===== src/rtl/axis_bench_engine.sv =====
// AXI-Stream benchmark engine: numbered packet generator, return-stream checker,
// loopback pass-through and a small register port with saturating counters.
module axis_bench_engine #(
  parameter int unsigned DATA_WIDTH = 256,
  parameter int unsigned USER_WIDTH = 128,
  parameter logic [23:0] MAGIC_CODE = 24'haecafe
) (
  input  logic                    ACLK,
  input  logic                    RESET,
  input  logic                    reg_wr,
  input  logic                    reg_rd,
  input  logic [2:0]              reg_addr,
  input  logic [31:0]             reg_wdata,
  output logic [31:0]             reg_rdata,
  output logic                    M_AXIS_TVALID,
  output logic [DATA_WIDTH-1:0]   M_AXIS_TDATA,
  output logic [DATA_WIDTH/8-1:0] M_AXIS_TSTRB,
  output logic [USER_WIDTH-1:0]   M_AXIS_TUSER,
  output logic                    M_AXIS_TLAST,
  input  logic                    M_AXIS_TREADY,
  input  logic                    S_AXIS_TVALID,
  input  logic [DATA_WIDTH-1:0]   S_AXIS_TDATA,
  input  logic [DATA_WIDTH/8-1:0] S_AXIS_TSTRB,
  input  logic [USER_WIDTH-1:0]   S_AXIS_TUSER,
  input  logic                    S_AXIS_TLAST,
  output logic                    S_AXIS_TREADY,
  output logic                    busy,
  output logic                    done,
  output logic                    err
);

  localparam int unsigned NL   = DATA_WIDTH / 32;
  localparam logic [31:0] NL32 = 32'(NL);

  typedef enum logic [1:0] {ST_IDLE, ST_RUN, ST_DRAIN, ST_DONE} state_t;
  state_t state, state_nx;

  logic [31:0] pkt_len, pkt_cnt, len_eff, last_idx;
  logic        mode_run, abort_pending;
  logic [31:0] tx_word, rx_word, tx_idx, rx_idx, tx_pkts, rx_pkts;
  logic [31:0] tx_beats, rx_beats, cycles, err_cnt;
  logic        err_flag;

  logic ctrl_wr, start_go, clear_req, abort_req, abort_eff;
  logic m_hs, s_hs, tx_last_hs, final_pkt, lb_idle_abort;
  logic rx_exp_last, rx_end, beat_err;
  logic [DATA_WIDTH-1:0] gen_data, rx_exp_data;
  logic [USER_WIDTH-1:0] gen_user;

  function automatic logic [31:0] sat_inc(input logic [31:0] v);
    return (v == '1) ? v : v + 32'd1;
  endfunction

  assign ctrl_wr   = reg_wr && (reg_addr == 3'd0);
  assign start_go  = ctrl_wr && reg_wdata[0] && (state == ST_IDLE || state == ST_DONE);
  assign clear_req = ctrl_wr && reg_wdata[2];
  assign abort_req = ctrl_wr && reg_wdata[3];
  assign abort_eff = abort_pending || abort_req;

  assign len_eff  = (pkt_len == '0) ? 32'd1 : pkt_len;
  assign last_idx = len_eff - 32'd1;

  always_comb begin
    gen_data    = '0;
    rx_exp_data = '0;
    for (int unsigned k = 0; k < NL; k++) begin
      gen_data[32*k +: 32]    = tx_word + k;
      rx_exp_data[32*k +: 32] = rx_word + k;
    end
    gen_user        = '0;
    gen_user[23:0]  = MAGIC_CODE;
    gen_user[39:24] = pkt_len[15:0];
  end

  assign m_hs       = M_AXIS_TVALID && M_AXIS_TREADY;
  assign s_hs       = S_AXIS_TVALID && S_AXIS_TREADY;
  assign tx_last_hs = m_hs && M_AXIS_TLAST;
  assign final_pkt  = (pkt_cnt != '0) && ((tx_pkts + 32'd1) >= pkt_cnt);
  // Loopback has no beat of its own to finish, so abort between packets ends at once.
  assign lb_idle_abort = mode_run && abort_eff && (tx_idx == '0) && !S_AXIS_TVALID;

  assign rx_exp_last = (rx_idx >= last_idx);
  assign rx_end      = mode_run ? S_AXIS_TLAST : rx_exp_last;
  assign beat_err    = s_hs && !mode_run &&
                       ((S_AXIS_TDATA != rx_exp_data) || (S_AXIS_TLAST != rx_exp_last) ||
                        ((rx_idx == '0) && (S_AXIS_TUSER[23:0] != MAGIC_CODE)));

  always_ff @(posedge ACLK or posedge RESET) begin
    if (RESET) state <= ST_IDLE;
    else       state <= state_nx;
  end

  always_comb begin
    state_nx = state;
    unique case (state)
      ST_IDLE, ST_DONE: if (start_go) state_nx = ST_RUN;
      ST_RUN:   if ((tx_last_hs && (final_pkt || abort_eff)) || lb_idle_abort) state_nx = ST_DRAIN;
      ST_DRAIN: if (abort_req || (rx_pkts == tx_pkts)) state_nx = ST_DONE;
      default:  state_nx = ST_IDLE;
    endcase
  end

  always_comb begin
    M_AXIS_TVALID = 1'b0;
    M_AXIS_TDATA  = '0;
    M_AXIS_TSTRB  = '0;
    M_AXIS_TUSER  = '0;
    M_AXIS_TLAST  = 1'b0;
    S_AXIS_TREADY = 1'b0;
    unique case (state)
      ST_RUN: begin
        if (mode_run) begin
          M_AXIS_TVALID = S_AXIS_TVALID;
          M_AXIS_TDATA  = S_AXIS_TDATA;
          M_AXIS_TSTRB  = S_AXIS_TSTRB;
          M_AXIS_TUSER  = S_AXIS_TUSER;
          M_AXIS_TLAST  = S_AXIS_TLAST;
          S_AXIS_TREADY = M_AXIS_TREADY;
        end else begin
          M_AXIS_TVALID = 1'b1;
          M_AXIS_TDATA  = gen_data;
          M_AXIS_TSTRB  = '1;
          M_AXIS_TUSER  = gen_user;
          M_AXIS_TLAST  = (tx_idx >= last_idx);
          S_AXIS_TREADY = 1'b1;
        end
      end
      ST_DRAIN: S_AXIS_TREADY = !mode_run;
      default: ;
    endcase
    busy = (state == ST_RUN) || (state == ST_DRAIN);
    done = (state == ST_DONE);
  end

  assign err = err_flag;

  always_ff @(posedge ACLK or posedge RESET) begin
    if (RESET) begin
      pkt_len       <= 32'd1;
      pkt_cnt       <= 32'd1;
      mode_run      <= 1'b0;
      abort_pending <= 1'b0;
      tx_word       <= '0;
      rx_word       <= '0;
      tx_idx        <= '0;
      rx_idx        <= '0;
      tx_pkts       <= '0;
      rx_pkts       <= '0;
    end else begin
      if (reg_wr && reg_addr == 3'd1) pkt_len <= reg_wdata;
      if (reg_wr && reg_addr == 3'd2) pkt_cnt <= reg_wdata;
      if (start_go) begin
        mode_run      <= reg_wdata[1];
        abort_pending <= 1'b0;
        tx_word       <= '0;
        rx_word       <= '0;
        tx_idx        <= '0;
        rx_idx        <= '0;
        tx_pkts       <= '0;
        rx_pkts       <= '0;
      end else begin
        if (m_hs) begin
          tx_word <= tx_word + NL32;
          tx_idx  <= M_AXIS_TLAST ? '0 : tx_idx + 32'd1;
          if (M_AXIS_TLAST) tx_pkts <= tx_pkts + 32'd1;
        end
        if (s_hs) begin
          rx_word <= rx_word + NL32;
          rx_idx  <= rx_end ? '0 : rx_idx + 32'd1;
          if (rx_end) rx_pkts <= rx_pkts + 32'd1;
        end
        if (abort_req && state == ST_RUN) abort_pending <= 1'b1;
      end
    end
  end

  always_ff @(posedge ACLK or posedge RESET) begin
    if (RESET) begin
      tx_beats <= '0;
      rx_beats <= '0;
      cycles   <= '0;
      err_cnt  <= '0;
      err_flag <= 1'b0;
    end else if (clear_req) begin
      tx_beats <= '0;
      rx_beats <= '0;
      cycles   <= '0;
      err_cnt  <= '0;
      err_flag <= 1'b0;
    end else begin
      if (m_hs)     tx_beats <= sat_inc(tx_beats);
      if (s_hs)     rx_beats <= sat_inc(rx_beats);
      if (start_go) cycles   <= '0;
      else if (busy) cycles  <= sat_inc(cycles);
      if (beat_err) begin
        err_cnt  <= sat_inc(err_cnt);
        err_flag <= 1'b1;
      end
    end
  end

  always_ff @(posedge ACLK or posedge RESET) begin
    if (RESET) begin
      reg_rdata <= '0;
    end else if (reg_rd) begin
      unique case (reg_addr)
        3'd1:    reg_rdata <= pkt_len;
        3'd2:    reg_rdata <= pkt_cnt;
        3'd3:    reg_rdata <= {29'b0, err_flag, done, busy};
        3'd4:    reg_rdata <= tx_beats;
        3'd5:    reg_rdata <= rx_beats;
        3'd6:    reg_rdata <= cycles;
        3'd7:    reg_rdata <= err_cnt;
        default: reg_rdata <= '0;
      endcase
    end
  end

endmodule


===== config.mk =====
export PLATFORM = asap7
export DESIGN_NAME = axis_bench_engine
export DESIGN_NICKNAME = d
export VERILOG_FILES = /design/src/rtl/axis_bench_engine.sv
export SDC_FILE = /design/constraint.sdc
export NUM_CORES = 2
export LEC_CHECK = 0
export BUFFER_PORTS_ARGS = -buffer_cell BUFx4_ASAP7_75t_R
export CAP_MARGIN = 5
export CORE_MARGIN = 2
export CORE_UTILIZATION = 40
export CORNER = BC
export CTS_CLUSTER_DIAMETER = 50
export CTS_CLUSTER_SIZE = 8
export DETAILED_ROUTE_END_ITERATION = 10
export SLEW_MARGIN = 20
export SYNTH_ARGS = -nofsm -noshare
export SYNTH_HDL_FRONTEND = slang
export SYNTH_SLANG_ARGS = --single-unit

===== constraint.sdc =====
# times in ps, capacitances in fF
create_clock -name ACLK -period 2240 [get_ports ACLK]
set_input_delay 224 -clock ACLK [delete_from_list [all_inputs] [get_ports ACLK]]
set_output_delay 224 -clock ACLK [all_outputs]
set_load 1 [all_outputs]

==> impl_metrics.csv <==
group,metric,value,unit
sta,hold_viol,0,
clocking,cts_buffers,57,
critical_path,worstPathMaxFanout,13,
detailed_routing,wl_m4,3460,um
critical_path,r2r_cells,13,
placed_design,portBuffers,911,
clocking,hold_buffers,0,
synthesis,ys.flop_type,"DFFASRHQNx1",
clocking,path_clk_slew,9,ps
floorplanning,fp.dieArea,0.00151,sq mm
sta,slew_violations,0,
synthesis,ys_warn_count,1,
placed_design,post_dp_cell_area,590,sq um
synthesis,async_reset_ff_share,100,%
grt,grt_pass1_wl,32200,um
critical_path,crit_family,"compound AO/OA/AOI/OAI gates",
flow_run,cap_violations,0,
clocking,cts_root_buffer,"BUFx8",
sta,maxSlewHeadroom,19.7,%
clocking,cts_resized,0,
synthesis,synth.avg_cell_area,0.127,sq um
power,ir_drop,1.19,mV
synthesis,ys_ff_latch,415,
critical_path,cp-endpoint,"M_AXIS_TLAST",
sta,rsz0062_at_grt,"no",
cells_and_area,final_cell_mix,"BUFx4, AO21x1, DFFASRHQNx1, TIEHIx1, INVx1",
clocking,clock_path_buffers,3,
cells_and_area,antenna_cells,0,
floorplanning,die_w,38.9,um
sta,fmax,1260,MHz
cells_and_area,area_delta_synth_final,25.3,%
run_status,outcome,"complete, no violations",
critical_path,cp-startpoint,"pkt_len[1]",
critical_path,reg2reg_from,"pkt_len[1]",
detailed_routing,m3WireLength,11200,um
critical_path,critPathCaptureType,"output pin",
floorplanning,num_rows,128,
synthesis,ys_types,47,
sta,fin_skew,17.0,ps
floorplanning,die_h,38.9,um
worst_hold_path,min_path_type,"reg2reg",
detailed_routing,m2Wirelength,6700,um
critical_path,cp.buffers_inverters,2,
sta,hold_slack,39.0,ps
detailed_routing,ant_nets,0,
detailed_routing,drt_iter0_drc,1254,
synthesis,syn_inst,3823,
critical_path,worst_r2r_endpoint,"err_cnt[2]",
power,p_per_area,3200,mW/mm^2
detailed_routing,routed_wirelength,24900,um
cells_and_area,fin_area,610,sq um
critical_path,crit_top_cell,"AND4x1",
floorplanning,start_util,40.5,%
clocking,post-cts-setup-buffer-count,0,
grt,grt_max_degree,151,
placed_design,dp_hpwl,21100,um
synthesis,ys_seq_area_share,32.3,%
clocking,htree_levels,2,
sta,setup_tns,0,ps
power,finalPower,0.00195,W
critical_path,worst_ep_arrival_time,568,ps
floorplanning,core,0.00120,sq mm
critical_path,path_class,"reg2out",
critical_path,ff2ff_setup_slack,1602,ps
sta,setup_viol,0,
floorplanning,io_pins,912,
critical_path,required,2016,ps
grt,grt_pass1_vias,38514,
sta,period_minus_slack,792,ps
sta,worst_pin_slew,257,ps
clocking,cts_sinks,415,
grt,overflow,0,
detailed_routing,wire_per_inst,4.71,um
placed_design,place_congestion,0.770,
cells_and_area,final_util,50.7,%
detailed_routing,top_layer,"M7",
cells_and_area,drive_gt1_share,40.1,%
critical_path,cp-start-kind,"register",
critical_path,crit_path_max_incr_delay,80,ps
grt,grt.total_usage,18.7,%
sta,min_period_over_period,35.4,%
detailed_routing,drt-vias-per-instance,8.90,
cells_and_area,fin_nets,5418,
detailed_routing,drc,0,
critical_path,cp.depth,11,
critical_path,cp_slowest_cell,"AOI211x1",
critical_path,crit_chain,"AND4x1 -> AND4x1 -> AOI211x1 -> AO21x1 -> AO32x1 -> OR5x1 -> OR3x1 -> OA211x2 -> OA21x2 -> INVx2 -> BUFx4",
clocking,cts_tree,"built",
clocking,clkLatencyLatePin,87,ps
power,power_leakage,357,nW
detailed_routing,vias,47012,
detailed_routing,dr.pass1.iters,7,
cells_and_area,final_common_cell,"BUFx4",
synthesis,synthesis.area,487,sq um
==> Yosys cell counts, drive strengths merged, types with 92 or more instances <==
cell type | number | area (sq um)
INV | 299 | 13.1
OR4 | 125 | 12.8
OA21 | 259 | 26.4
BUF | 269 | 19.8
AND3 | 229 | 20.0
XOR2 | 102 | 16.4
NOR2 | 139 | 12.2
AO21 | 485 | 42.4
AND2 | 285 | 25.0
OR3 | 203 | 17.8
OAI21 | 111 | 12.9
XNOR2 | 92 | 14.8
NAND2 | 171 | 15.0
DFFASRHQN | 415 | 157
==> layout make-up <==
cell class	instances	area, sq um
flip-flops and latches	415	157
clock inverters	3	1.66
tie cells	415	18.2
clock buffers	58	17.6
well taps	321	9.36
multi-input cells	2839	297
repair buffers	933	96.2
inverters	299	13.1
fillers	6713	593
==> how the worst min path moves through the flow <==
| stage | start | end | cells past startpoint | slack (ps) |
|---|---|---|---|---|
| 2_1_floorplan | reg_rdata[14] | reg_rdata[14] | 1 | 37 |
| 6_report | reg_rdata[19] | reg_rdata[19] | 1 | 39 |
| 5_1_grt | reg_rdata[4] | reg_rdata[4] | 1 | 40 |
| 4_1_cts | reg_rdata[25] | reg_rdata[25] | 1 | 39 |
| 3_3_place_gp | reg_rdata[9] | reg_rdata[9] | 1 | 38 |
| 3_5_place_dp | reg_rdata[19] | reg_rdata[19] | 1 | 39 |
==> state kept, by name (all words and copies together) (netlist names) <==
name / count
tx_pkts: 32
rx_pkts: 32
tx_idx: 32
err_cnt: 32
rx_word: 29
cycles: 32
abort_pending: 1
pkt_cnt: 32
tx_beats: 32
rx_idx: 32
tx_word: 29
reg_rdata: 32
pkt_len: 32
rx_beats: 32
state: 2
mode_run: 1
err: 1
==> through the flow <==
step,setup WS [ps],cells
global placement,1520,5215
finish,1448,5283
floorplan,946,4237
CTS,1448,5278
detailed placement,1518,5217
global route,1430,5283
==> metal layers <==
metal	up-vias	GRT usage [%]
M4	1072	9.52
M3	4429	35.8
M2	25952	31.9
M6	18	0.173
M1	15486	-
M7	-	1.02
M5	55	15.0
==> kinds of logic (layout without fill, tap and decap cells) <==
| logic type | Yosys count | count (layout) | synth area share [%] |
|---|---|---|---|
| compound gates | 1222 | 1222 | 27.4 |
| buf+inv | 568 | 1293 | 6.75 |
| flops | 415 | 415 | 32.3 |
| fa+ha+maj | 10 | 10 | 0.269 |
| xor+xnor | 194 | 194 | 6.39 |
| other cells | 1 | 415 | 0.00898 |
| simple gates | 1413 | 1413 | 26.8 |
==> where the power goes <==
group	internal [W]	switching [W]	total [W]
combinational	0.000608	0.000470	0.00108
sequential	0.000339	0.000168	0.000506
clock	0.000232	0.000135	0.000367
(Power assumes the default switching activity.)
